### src/rtl/keypad_answer_scanner_pkg.sv
// Shared quiz definitions for the answer keypads and the scoring logic.
// Holds the key geometry, the scanner FSM state type and the nine one-hot
// answer codes that both keypads and the scorer compare against.
package keypad_answer_scanner_pkg;

  localparam int KEY_W    = 9;
  localparam int KEY_ROWS = 3;
  localparam int KEY_COLS = 3;

  typedef enum logic {
    IDLE    = 1'b0,
    PRESSED = 1'b1
  } kp_state_t;

  // Answer codes: bit index = row*3 + col.
  localparam logic [KEY_W-1:0] ANS_1 = 9'b000000001;
  localparam logic [KEY_W-1:0] ANS_2 = 9'b000000010;
  localparam logic [KEY_W-1:0] ANS_3 = 9'b000000100;
  localparam logic [KEY_W-1:0] ANS_4 = 9'b000001000;
  localparam logic [KEY_W-1:0] ANS_5 = 9'b000010000;
  localparam logic [KEY_W-1:0] ANS_6 = 9'b000100000;
  localparam logic [KEY_W-1:0] ANS_7 = 9'b001000000;
  localparam logic [KEY_W-1:0] ANS_8 = 9'b010000000;
  localparam logic [KEY_W-1:0] ANS_9 = 9'b100000000;

  // True when exactly one bit of v is set.
  function automatic logic is_one_hot(input logic [KEY_W-1:0] v);
    return (v != '0) && ((v & (v - 9'd1)) == '0);
  endfunction

endpackage

### src/rtl/keypad_answer_scanner_sync.sv
// keypad_sync: two-flop synchronizer for the asynchronous keypad columns.
// Ports:
//   clk   - clock
//   rst_n - asynchronous active-low reset; output resets to all ones (keys open)
//   d     - asynchronous input bus
//   q     - synchronized output bus, two cycles behind d
module keypad_sync #(
  parameter int W = 3
) (
  input  logic         clk,
  input  logic         rst_n,
  input  logic [W-1:0] d,
  output logic [W-1:0] q
);

  logic [W-1:0] meta_q;
  logic [W-1:0] sync_q;

  always_ff @(posedge clk or negedge rst_n) begin
    if (!rst_n) begin
      meta_q <= '1;
      sync_q <= '1;
    end else begin
      meta_q <= d;
      sync_q <= meta_q;
    end
  end

  assign q = sync_q;

endmodule

### src/rtl/keypad_answer_scanner.sv
// keypad_answer_scanner: scans a 3x3 active-low keypad, debounces complete
// scans and reports a single accepted key as a one-hot answer code.
// Ports:
//   clk        - clock
//   rst_n      - asynchronous active-low reset
//   enable     - scanning enabled; low clears the scanner and its outputs
//   row_drive  - one-cold row strobe (bit r low drives row r)
//   col_sense  - asynchronous pulled-up column inputs (low = key closed)
//   key_onehot - accepted key, bit = row*3 + col; zero when none accepted
//   key_valid  - one-cycle pulse when a new key is accepted
//   key_held   - high while the accepted key has not been released
module keypad_answer_scanner
  import keypad_answer_scanner_pkg::*;
#(
  parameter int SCAN_DIV       = 4,
  parameter int DEBOUNCE_SCANS = 3
) (
  input  logic                clk,
  input  logic                rst_n,
  input  logic                enable,
  output logic [KEY_ROWS-1:0] row_drive,
  input  logic [KEY_COLS-1:0] col_sense,
  output logic [KEY_W-1:0]    key_onehot,
  output logic                key_valid,
  output logic                key_held
);

  localparam int DIV_W = (SCAN_DIV > 1) ? $clog2(SCAN_DIV) : 1;
  localparam int RUN_W = $clog2(DEBOUNCE_SCANS + 1);
  localparam logic [DIV_W-1:0] DIV_LAST = DIV_W'(SCAN_DIV - 1);
  localparam logic [RUN_W-1:0] RUN_MAX  = RUN_W'(DEBOUNCE_SCANS);
  localparam logic [1:0]       ROW_LAST = 2'(KEY_ROWS - 1);

  logic [KEY_COLS-1:0] col_sync;
  logic [KEY_COLS-1:0] sense;

  logic [DIV_W-1:0]    div_q, div_d;
  logic [1:0]          row_q, row_d;
  logic [KEY_W-1:0]    snap_q, snap_d;
  logic [KEY_W-1:0]    prev_snap_q, prev_snap_d;
  logic [RUN_W-1:0]    run_q, run_d;
  kp_state_t           state_q, state_d;
  logic [KEY_W-1:0]    key_onehot_q, key_onehot_d;
  logic                key_valid_q, key_valid_d;
  logic                key_held_q, key_held_d;
  logic [KEY_ROWS-1:0] row_drive_q, row_drive_d;

  logic                sample;
  logic                scan_done;
  logic                stable;
  logic [KEY_W-1:0]    snap_full;
  logic [RUN_W-1:0]    run_next;

  keypad_sync #(.W(KEY_COLS)) u_sync (
    .clk   (clk),
    .rst_n (rst_n),
    .d     (col_sense),
    .q     (col_sync)
  );

  assign sense = ~col_sync;

  always_comb begin
    div_d        = div_q;
    row_d        = row_q;
    snap_d       = snap_q;
    prev_snap_d  = prev_snap_q;
    run_d        = run_q;
    state_d      = state_q;
    key_onehot_d = key_onehot_q;
    key_held_d   = key_held_q;
    key_valid_d  = 1'b0;
    row_drive_d  = '1;
    sample       = 1'b0;
    scan_done    = 1'b0;
    stable       = 1'b0;
    snap_full    = snap_q;
    run_next     = run_q;

    if (!enable) begin
      div_d        = '0;
      row_d        = '0;
      snap_d       = '0;
      prev_snap_d  = '0;
      run_d        = '0;
      state_d      = IDLE;
      key_onehot_d = '0;
      key_held_d   = 1'b0;
    end else begin
      sample = (div_q == DIV_LAST);
      if (sample) begin
        div_d = '0;
        row_d = (row_q == ROW_LAST) ? 2'd0 : row_q + 2'd1;
        // Drop this row's columns into the snapshot; snap_full is the
        // snapshot including the current sample, so the last row of a scan
        // is visible to the debounce logic in the same cycle.
        case (row_q)
          2'd0:    snap_full[2:0] = sense;
          2'd1:    snap_full[5:3] = sense;
          default: snap_full[8:6] = sense;
        endcase
        snap_d    = snap_full;
        scan_done = (row_q == ROW_LAST);
      end else begin
        div_d = div_q + DIV_W'(1);
      end

      if (scan_done) begin
        if (snap_full == prev_snap_q) begin
          run_next = (run_q == RUN_MAX) ? RUN_MAX : run_q + RUN_W'(1);
        end else begin
          run_next = RUN_W'(1);
        end
        run_d       = run_next;
        prev_snap_d = snap_full;
        stable      = (run_next == RUN_MAX);
      end

      if (stable) begin
        case (state_q)
          IDLE: begin
            // Zero and multi-key snapshots never produce an answer.
            if (is_one_hot(snap_full)) begin
              key_onehot_d = snap_full;
              key_valid_d  = 1'b1;
              key_held_d   = 1'b1;
              state_d      = PRESSED;
            end
          end
          PRESSED: begin
            // Only a full release re-arms; extra or rolled keys are ignored.
            if (snap_full == '0) begin
              key_onehot_d = '0;
              key_held_d   = 1'b0;
              state_d      = IDLE;
            end
          end
          default: state_d = IDLE;
        endcase
      end

      // Registered strobe follows the row the counters move to.
      row_drive_d = ~(3'b001 << row_d);
    end
  end

  always_ff @(posedge clk or negedge rst_n) begin
    if (!rst_n) begin
      div_q        <= '0;
      row_q        <= '0;
      snap_q       <= '0;
      prev_snap_q  <= '0;
      run_q        <= '0;
      state_q      <= IDLE;
      key_onehot_q <= '0;
      key_valid_q  <= 1'b0;
      key_held_q   <= 1'b0;
      row_drive_q  <= '1;
    end else begin
      div_q        <= div_d;
      row_q        <= row_d;
      snap_q       <= snap_d;
      prev_snap_q  <= prev_snap_d;
      run_q        <= run_d;
      state_q      <= state_d;
      key_onehot_q <= key_onehot_d;
      key_valid_q  <= key_valid_d;
      key_held_q   <= key_held_d;
      row_drive_q  <= row_drive_d;
    end
  end

  assign row_drive  = row_drive_q;
  assign key_onehot = key_onehot_q;
  assign key_valid  = key_valid_q;
  assign key_held   = key_held_q;

endmodule

### config.mk
export PLATFORM = asap7
export DESIGN_NAME = keypad_answer_scanner
export DESIGN_NICKNAME = d
export VERILOG_FILES = /design/src/rtl/keypad_answer_scanner_pkg.sv /design/src/rtl/keypad_answer_scanner_sync.sv /design/src/rtl/keypad_answer_scanner.sv
export SDC_FILE = /design/constraint.sdc
export NUM_CORES = 1
export LEC_CHECK = 0
export BUFFER_PORTS_ARGS = -buffer_cell BUFx4_ASAP7_75t_R
export CAP_MARGIN = 30
export CORE_ASPECT_RATIO = 1.1
export CORE_UTILIZATION = 60
export CORNER = BC
export DETAILED_ROUTE_END_ITERATION = 7
export GPL_ROUTABILITY_DRIVEN = 0
export PLACE_DENSITY = 0.81
export SYNTH_ARGS = -nofsm -noshare
export SYNTH_HDL_FRONTEND = slang
export SYNTH_HIERARCHICAL = 1
export SYNTH_MINIMUM_KEEP_SIZE = 0
export SYNTH_SLANG_ARGS = --single-unit
### constraint.sdc
# times in ps, capacitances in fF
create_clock -name clk -period 296 [get_ports clk]
set_input_delay 14.8 -clock clk [delete_from_list [all_inputs] [get_ports clk]]
set_output_delay 14.8 -clock clk [all_outputs]
set_load 0.5 [all_outputs]
==> results.sh, run 1 <==
export IMPL_clock_sinks=45
export IMPL_routed_wl_um=639
export IMPL_p_leak_uw=0.0223
export IMPL_fin_skew_ps=3.97
export IMPL_grt_pass1_wl_um=1050
export IMPL_cts_buffers_inserted=5
export IMPL_overflow=0
export IMPL_swShare_pct=34.8
export IMPL_insertedDiodeCount=0
export IMPL_fin_util_pct=74.6
export IMPL_crit_slowest_cell="DFFASRHQNx1"
export IMPL_worst_pin_slew_ps=77.3
export IMPL_rsz0062_at_grt="no"
export IMPL_switching_power_uw=120
export IMPL_ant_nets=0
export IMPL_cp_cell_sequence="BUFx3 -> NOR2x2 -> BUFx3 -> AND3x1 -> AO21x1 -> OA211x2 -> OA21x2 -> OA211x2 -> OA22x2 -> OAI22x1"
export IMPL_nets=322
export IMPL_cap_violations=0
export IMPL_power_density_nw_per_um2=8000
export IMPL_syn_inst=236
export IMPL_grt_use_total_pct=8.78
export IMPL_fp_dieW_um=9.39
export IMPL_setup_viol=0
export IMPL_core_area_um2=57.5
export IMPL_grt_max_degree=36
export IMPL_dp_hpwl_um=470
export IMPL_drive_above_1_share_pct=38.3
export IMPL_rows=29
export IMPL_hold_path_class="in2async"
export IMPL_p_comb_share_pct=21.9
export IMPL_hold_viol=0
export IMPL_peakVddDrop_v=0.00203
export IMPL_cts_tree="built"
export IMPL_crit_required_ps=324
export IMPL_postSynthAreaPerCell_um2=0.153
export IMPL_clockPowerShare_pct=35.3
export IMPL_drt_pass1_iter_count=3
export IMPL_holdWs_ps=5.37
export IMPL_synthDistinctLibCells=38
export IMPL_cp_max_fo=10
export IMPL_crit_arrival_ps=319
export IMPL_critPathCaptureType="register"
export IMPL_synth_seq_cells=45
export IMPL_finalMaxSlewViolations=0
export IMPL_path_class="reg2reg"
export IMPL_path_buf_inv=2
export IMPL_relSlewSlack_pct=75.9
export IMPL_vias=2440
export IMPL_drt_vias_per_instance=6.52
export IMPL_ys_warn_count=33
export IMPL_post_dp_cell_area_um2=41.1
export IMPL_final_area_um2=42.9
export IMPL_start_util_pct=62.7
export IMPL_drcViolationCount=0
export IMPL_power_frac_seq_pct=42.8
export IMPL_fp_dieArea_um2=95.1
export IMPL_clock_path_buffers=2
export IMPL_max_clock_freq_mhz=3440
export IMPL_cts_root_buf="BUFx2"
export IMPL_io_pins=20
export IMPL_p_int_uw=224
export IMPL_yosysSeqAreaShare_pct=47.3
export IMPL_cpPeakStageDelay_ps=43
export IMPL_netlist_area_um2=36.1
export IMPL_first_iter_violations=50
export IMPL_fin_crit_sh_pct=98.3
export IMPL_synthToLayoutAreaGrowth_pct=19.0
export IMPL_grt_pass1_vias=2265
export IMPL_portBuffers=19
export IMPL_status="complete, no violations"
export IMPL_wl_per_cell_um=1.71
export IMPL_cp_start_kind="register"
export IMPL_crit_family="compound AO/OA/AOI/OAI gates"
export IMPL_die_y_um=10.1
export IMPL_clk_pin_slew_worst_paths_ps=30
export IMPL_n_fill_cell=300
export IMPL_tns_ps=0
export IMPL_h_tree_depth=2
export IMPL_clock_latency_ps=41
export IMPL_fin_crit_ps=291
[layout by cell type (no fill, tap or decap), types with 7 or more instances in the layout]
| master | instances |
|---|---|
| INVx3 | 7 |
| BUFx4 | 19 |
| BUFx2 | 18 |
| BUFx3 | 13 |
| INVx1 | 26 |
| OA21x2 | 7 |
| AND2x2 | 15 |
| NAND2x1 | 14 |
| DFFASRHQNx1 | 45 |
| AND3x1 | 8 |
| OAI22x1 | 11 |
| AO21x1 | 13 |
| TIEHIx1 | 45 |
| OA211x2 | 15 |
[power by group through the flow]
stage	sequential, uW	combinational, uW	clock [uW]
detailed placement	152	70.1	0
global placement	152	69.5	0
floorplan	151	60.1	0
CTS	147	74.1	121
global route	147	78.2	128
finish	147	75.3	121
[cell families after synthesis]
group / synth area share (%)
compound gates: 21.4
xor+xnor: 2.67
buf+inv: 8.61
flops: 47.3
other cells: 0.243
simple gates: 19.7
[final cells by class]
cell class	count	area, um2	share of cell area (%)
repair buffers	45	4.02	9.38
flip-flops and latches	45	17.1	39.7
well taps	58	1.69	3.94
clock inverters	1	0.0729	0.170
tie cells	45	1.97	4.59
clock buffers	6	0.598	1.39
inverters	33	1.63	3.80
multi-input cells	141	15.9	37.0
[worst paths after layout]
path	from	to	slack (ps)	depth (start not counted)
worst max-delay path	div_q[1]	key_onehot[3]	5	10
worst min-delay path	rst_n	prev_snap_q[1]	5	3
worst max register to register	div_q[1]	key_onehot[3]	5	10
worst min register to register	u_sync/meta_q[2]	u_sync/q[2]	35	1
max in group asynchronous	rst_n	snap_q[0]	241	4
min in group clk	enable	row_drive[0]	8	3
[routing by layer]
| metal | track usage, % | wire (um) | vias up |
|---|---|---|---|
| M7 | 0 | 0 | - |
| M6 | 0 | 0 | 0 |
| M5 | 1.96 | 11 | 0 |
| M4 | 2.38 | 53 | 17 |
| M3 | 19.2 | 347 | 121 |
| M2 | 19.0 | 227 | 1387 |
| M1 | - | - | 915 |
[Yosys cell counts]
| cell | count | area (um2) |
|---|---|---|
| OR3x1 | 5 | 0.437 |
| NOR2x2 | 1 | 0.146 |
| INVx2 | 1 | 0.0583 |
| OR4x1 | 3 | 0.306 |
| OR2x2 | 5 | 0.437 |
| XOR2x2 | 2 | 0.321 |
| TIEHIx1 | 2 | 0.0875 |
| INVx3 | 6 | 0.437 |
| OAI21x1 | 4 | 0.467 |
| OR5x1 | 1 | 0.117 |
| AND3x1 | 8 | 0.700 |
| NAND2x1 | 15 | 1.31 |
| XNOR2x2 | 4 | 0.642 |
| AND4x1 | 5 | 0.510 |
| AO222x2 | 1 | 0.175 |
| NOR3x1 | 1 | 0.160 |
| OA22x2 | 1 | 0.146 |
| AND3x2 | 2 | 0.204 |
| AOI21x1 | 6 | 0.700 |
| OA21x2 | 7 | 0.714 |
| BUFx2 | 9 | 0.656 |
| AND5x1 | 3 | 0.350 |
| BUFx6f | 5 | 0.729 |
| NOR2x1 | 4 | 0.350 |
| AND2x2 | 15 | 1.31 |
| OA211x2 | 15 | 1.75 |
| INVx1 | 26 | 1.14 |
| OAI22x1 | 11 | 1.60 |
| OA31x2 | 3 | 0.656 |
| AO21x1 | 13 | 1.14 |
| DFFASRHQNx1 | 45 | 17.1 |
| AND2x4 | 1 | 0.146 |
| AO221x1 | 1 | 0.146 |
| OR2x6 | 1 | 0.175 |
| BUFx3 | 1 | 0.0875 |
| AO31x2 | 1 | 0.233 |
| NAND3x1 | 1 | 0.160 |
| NOR3x2 | 1 | 0.292 |
[state kept, by name, indices dropped and copies added, names as in the netlist]
signal,cells
div_q,2
key_held,1
key_onehot,9
key_valid,1
prev_snap_q,9
row_drive,3
row_q,2
run_q,2
snap_q,9
state_q,1
u_sync/meta_q,3
u_sync/q,3
[per-stage QoR]
| step | std cells | worst slack [ps] | total power [uW] |
|---|---|---|---|
| CTS | 373 | 5.99 | 342 |
| finish | 374 | 5.00 | 344 |
| detailed placement | 353 | 10.8 | 222 |
| floorplan | 279 | 30.0 | 211 |
| global placement | 353 | 15.3 | 221 |
| global route | 374 | 0.0512 | 354 |
[worst reg2reg max path: stages, from the launching register on]
cell and delay, ps:
DFFASRHQNx1 43, BUFx3 22, NOR2x2 22, BUFx3 24
AND3x1 14, AO21x1 21, OA211x2 30, OA21x2 17
OA211x2 29, OA22x2 36, OAI22x1 19
[repair_timing]
action / 4_1_cts / 5_1_grt
endpoints found under the setup margin: 0 / 11
hold endpoints to repair: 47 / 0
hold buffers: 13 / 0
resized for setup: 0 / 2
setup buffers: 0 / 1
Power figures use the tool's default switching activity.
==> inputs of run 2 (changes only) <==
--- a/config.mk
+++ b/config.mk
@@ -7,7 +7,6 @@
 export LEC_CHECK = 0
 export BUFFER_PORTS_ARGS = -buffer_cell BUFx4_ASAP7_75t_R
 export CAP_MARGIN = 30
-export CORE_ASPECT_RATIO = 1.1
 export CORE_UTILIZATION = 60
 export CORNER = BC
 export DETAILED_ROUTE_END_ITERATION = 7
==> results.sh, run 2 (synthesis results as in run 1) <==
export IMPL_portBuffers=19
export IMPL_die_y_um=9.75
export IMPL_fin_crit_ps=287
export IMPL_max_clock_freq_mhz=3490
export IMPL_p_int_uw=210
export IMPL_clock_sinks=45
export IMPL_cts_root_buf="BUFx2"
export IMPL_cp_max_fo=14
export IMPL_total_power_uw=331
export IMPL_fin_skew_ps=4.16
export IMPL_drive_above_1_share_pct=37.8
export IMPL_relSlewSlack_pct=79.9
export IMPL_clk_pin_slew_worst_paths_ps=30
export IMPL_rsz0062_at_grt="no"
export IMPL_cts_tree="built"
export IMPL_first_iter_violations=85
export IMPL_dp_cells=349
export IMPL_worst_pin_slew_ps=64.4
export IMPL_wl_m4_um=61
export IMPL_ant_nets=0
export IMPL_p_comb_share_pct=23.1
export IMPL_tns_ps=0
export IMPL_mostFrequentLayoutCells="DFFASRHQNx1 (45), TIEHIx1 (45), INVx1 (26), BUFx2 (20), BUFx4 (19)"
export IMPL_power_density_nw_per_um2=7730
export IMPL_fp_dieW_um=9.75
export IMPL_critPathCaptureType="register"
export IMPL_drcViolationCount=0
export IMPL_routed_wl_um=645
export IMPL_crit_slowest_cell="DFFASRHQNx1"
export IMPL_routed_wl_m3_um=335
export IMPL_vias=2425
export IMPL_crit_arrival_ps=313
export IMPL_hold_path_class="in2async"
export IMPL_wl_m2_um=236
export IMPL_nets=320
export IMPL_overflow=0
export IMPL_swShare_pct=36.3
export IMPL_path_class="reg2reg"
export IMPL_drt_pass1_iter_count=4
export IMPL_crit_path_frequent_cell="BUFx6f"
export IMPL_n_fill_cell=304
export IMPL_holdWs_ps=3.60
export IMPL_synthToLayoutAreaGrowth_pct=18.6
export IMPL_drt_vias_per_instance=6.54
export IMPL_maxUsedRoutingLayer="M5"
export IMPL_switching_power_uw=120
export IMPL_grt_pass1_wl_um=1040
export IMPL_rows=28
export IMPL_hold_viol=0
export IMPL_cpPeakStageDelay_ps=43
export IMPL_cp_cell_sequence="BUFx3 -> NOR2x2 -> BUFx6f -> AND3x2 -> AOI21x1 -> AO222x2 -> OR5x1 -> NOR3x1 -> NAND3x1 -> BUFx6f -> OAI22x1"
export IMPL_io_pins=20
export IMPL_clockPowerShare_pct=32.4
export IMPL_grt_max_degree=28
export IMPL_cts_buffers_inserted=5
export IMPL_start_util_pct=61.8
export IMPL_clock_path_buffers=2
export IMPL_core_area_um2=58.4
export IMPL_fin_cells=371
export IMPL_status="complete, no violations"
export IMPL_fin_crit_sh_pct=96.9
export IMPL_p_leak_uw=0.0222
export IMPL_cap_violations=0
export IMPL_h_tree_depth=2
export IMPL_fp_dieArea_um2=95.1
export IMPL_clock_latency_ps=41
export IMPL_peakVddDrop_v=0.00239
export IMPL_grt_pass1_vias=2180
export IMPL_insertedDiodeCount=0
export IMPL_crit_required_ps=323
export IMPL_dp_hpwl_um=460
export IMPL_finalMaxSlewViolations=0
export IMPL_setup_viol=0
export IMPL_grt_use_total_pct=8.45
export IMPL_wl_per_cell_um=1.74
export IMPL_power_frac_seq_pct=44.5
export IMPL_cp_start_kind="register"
run 2: final cells by class:
cell class	count	area, um2	share of cell area [%]
Tie cell	45	1.97	4.60
Timing Repair Buffer	43	4.02	9.41
Clock buffer	7	0.510	1.19
Tap cell	56	1.63	3.82
Multi-Input combinational cell	141	15.9	37.1
Inverter	33	1.63	3.82
Sequential cell	45	17.1	39.9
Clock inverter	1	0.0875	0.204
run 2: timing repair:
action,in CTS,in global routing
gates resized for setup,0,1
setup buffers,0,1
endpoints found under the hold margin,44,0
hold buffers,13,0
setup endpoints to repair,0,5
run 2: metal layers:
metal | track usage, % | vias to the layer above
M7 | 0 | -
M6 | 0 | 0
M5 | 1.58 | 0
M4 | 2.40 | 16
M3 | 17.4 | 158
M2 | 19.6 | 1338
M1 | - | 913
run 2: worst max-delay path: cells and delay by family, from the launching register on:
family / cells / cell delay (ps)
buffers and inverters: 3 / 63
AO/OA/AOI/OAI: 3 / 57
flip-flops: 1 / 43
AND/OR/NAND/NOR: 5 / 104
run 2: power by group through the flow:
stage	clock [uW]	sequential, uW	combinational (uW)
floorplan	0	151	60.1
global route	113	147	79.7
CTS	108	147	74.7
detailed placement	0	152	70.7
global placement	0	152	70.3
finish	107	147	76.5
run 2: worst paths after layout:
kind                                  startpoint            end  slack, ps  cells after the start
worst min register to register  u_sync/meta_q[0]    u_sync/q[0]         33                      1
worst min-delay path                       rst_n      snap_q[7]          4                      3
worst max-delay path                    div_q[1]  key_onehot[5]          9                     11
min in group clk                          enable   row_drive[0]          7                      3
max in group asynchronous                  rst_n       div_q[1]        233                      4
worst max register to register          div_q[1]  key_onehot[5]          9                     11
run 2: through the flow:
| step | area, um2 | setup WS (ps) | utilization [%] |
|---|---|---|---|
| 4_1_cts | 42.6 | 7.96 | 73.0 |
| 3_3_place_gp | 41.1 | 15.1 | 70.4 |
| 6_report | 42.8 | 9.31 | 73.3 |
| 2_1_floorplan | 37.9 | 30.0 | - |
| 3_5_place_dp | 41.1 | 13.2 | 70.4 |
| 5_1_grt | 42.8 | 4.00 | 73.3 |
==> inputs of run 3 (changes only) <==
--- a/config.mk
+++ b/config.mk
@@ -5,7 +5,7 @@
 export SDC_FILE = /design/constraint.sdc
 export NUM_CORES = 1
 export LEC_CHECK = 0
-export BUFFER_PORTS_ARGS = -buffer_cell BUFx4_ASAP7_75t_R
+export BUFFER_PORTS_ARGS = -buffer_cell BUFx2_ASAP7_75t_R
 export CAP_MARGIN = 30
 export CORE_UTILIZATION = 60
 export CORNER = BC
==> results.sh, run 3 (synthesis results as in run 1) <==
export IMPL_total_power_uw=326
export IMPL_violations="hold timing"
export IMPL_grt_use_total_pct=7.99
export IMPL_hold_viol=11
export IMPL_clock_sinks=45
export IMPL_core_area_um2=58.4
export IMPL_insertedDiodeCount=0
export IMPL_crit_required_ps=323
export IMPL_power_density_nw_per_um2=7770
export IMPL_portBuffers=19
export IMPL_drive_above_1_share_pct=37.2
export IMPL_rsz0062_at_grt="no"
export IMPL_wl_per_cell_um=1.65
export IMPL_routed_wl_um=609
export IMPL_first_iter_violations=63
export IMPL_peakVddDrop_v=0.00210
export IMPL_ant_nets=0
export IMPL_worst_pin_slew_ps=161
export IMPL_cts_tree="built"
export IMPL_fp_dieW_um=9.75
export IMPL_h_tree_depth=2
export IMPL_path_class="reg2reg"
export IMPL_cts_buffers_inserted=5
export IMPL_status="complete, but fails checks"
export IMPL_cts_root_buf="BUFx2"
export IMPL_r2r_setup_slack_ps=5
export IMPL_synthToLayoutAreaGrowth_pct=16.3
export IMPL_fp_dieArea_um2=95.1
export IMPL_setup_viol=0
export IMPL_cp_start_kind="register"
export IMPL_fin_cells=368
export IMPL_mostFrequentLayoutCells="DFFASRHQNx1 (45), TIEHIx1 (45), BUFx2 (35), INVx1 (26)"
export IMPL_io_pins=20
export IMPL_drcViolationCount=0
export IMPL_fin_crit_sh_pct=98.2
export IMPL_grt_pass1_wl_um=984
export IMPL_tns_ps=0
export IMPL_clock_latency_ps=41
export IMPL_relSlewSlack_pct=49.7
export IMPL_dp_cells=349
export IMPL_vias=2423
export IMPL_clock_path_buffers=2
export IMPL_clk_pin_slew_worst_paths_ps=30
export IMPL_max_clock_freq_mhz=3440
export IMPL_multi_input_area_um2=15.9
export IMPL_start_util_pct=61.8
export IMPL_p_leak_uw=0.0212
export IMPL_finalMaxSlewViolations=0
export IMPL_crit_arrival_ps=318
export IMPL_regArea_um2=17.1
export IMPL_critPathCaptureType="register"
export IMPL_die_y_um=9.75
export IMPL_nets=317
export IMPL_fin_skew_ps=3.78
export IMPL_cp_max_fo=11
export IMPL_fin_crit_ps=291
export IMPL_grt_max_degree=46
export IMPL_grt_pass1_vias=2129
export IMPL_n_fill_cell=316
export IMPL_dp_hpwl_um=455
export IMPL_cap_violations=0
export IMPL_holdWs_ps=-3.33
export IMPL_drt_vias_per_instance=6.58
export IMPL_hold_path_class="in2async"
export IMPL_rows=28
export IMPL_overflow=0
export IMPL_drt_pass1_iter_count=3
==> run 3: cell types whose count changed in the layout (fill, tap and decap cells not counted), sizes merged <==
cell / before / now
BUF: 50 / 47
==> run 3: where the power goes <==
part | switching [uW] | internal [uW] | total [uW]
combinational | 41.5 | 30.5 | 72.0
sequential | 3.86 | 143 | 147
clock | 72.8 | 33.8 | 107
==> run 3: final timing paths <==
check / start / end / cells after the start
worst max-delay path: div_q[1] / key_onehot[6] / 11
worst min-delay path: rst_n / key_valid / 1
worst max register to register: div_q[1] / key_onehot[6] / 11
worst min register to register: u_sync/meta_q[1] / u_sync/q[1] / 1
max in group asynchronous: rst_n / u_sync/meta_q[2] / 1
min in group clk: enable / row_drive[0] / 2
==> run 3: timing repair <==
| action | in CTS | in global routing |
|---|---|---|
| hold buffers | 9 | 0 |
| endpoints found under the hold margin | 3 | 0 |
| gates resized for setup | 0 | 2 |
| setup endpoints to repair | 0 | 9 |
| setup buffers | 0 | 2 |
==> run 3: cell type report <==
type	count	area share, %
tie cells	45	4.69
multi-input cells	141	37.8
flip-flops and latches	45	40.7
clock buffers	7	1.22
clock inverters	1	0.209
well taps	56	3.89
inverters	33	3.89
repair buffers	40	7.58
==> run 3: metal layers <==
metal  up-vias  routed length (um)  track usage [%]
M3         154                 316             16.7
M4          23                  66             2.15
M1         907                   -                -
M2        1339                 212             17.9
M5           0                  14             2.02
M6           0                   0                0
M7           -                   0                0
==> run 3: through the flow <==
step           util [%]  hold slack, ps  cell area [um2]  worst slack, ps
2_1_floorplan         -           -11.0             37.9             30.0
3_3_place_gp       69.2            15.9             40.4             10.6
3_5_place_dp       69.2            15.9             40.4             8.14
4_1_cts            71.4            1.08             41.7             3.12
5_1_grt            71.8           0.209             41.9            0.440
6_report           71.8           -3.33             41.9             5.34
==> run 3: worst max-delay path, stage by stage, from the launching register on <==
cell         delay [ps]
DFFASRHQNx1          43
BUFx3                22
NOR2x2               17
BUFx3                25
AND4x1               21
AOI21x1              15
XNOR2x2              27
OR5x1                32
NOR3x1               20
NAND3x1              11
BUFx4f               25
OAI22x1              12
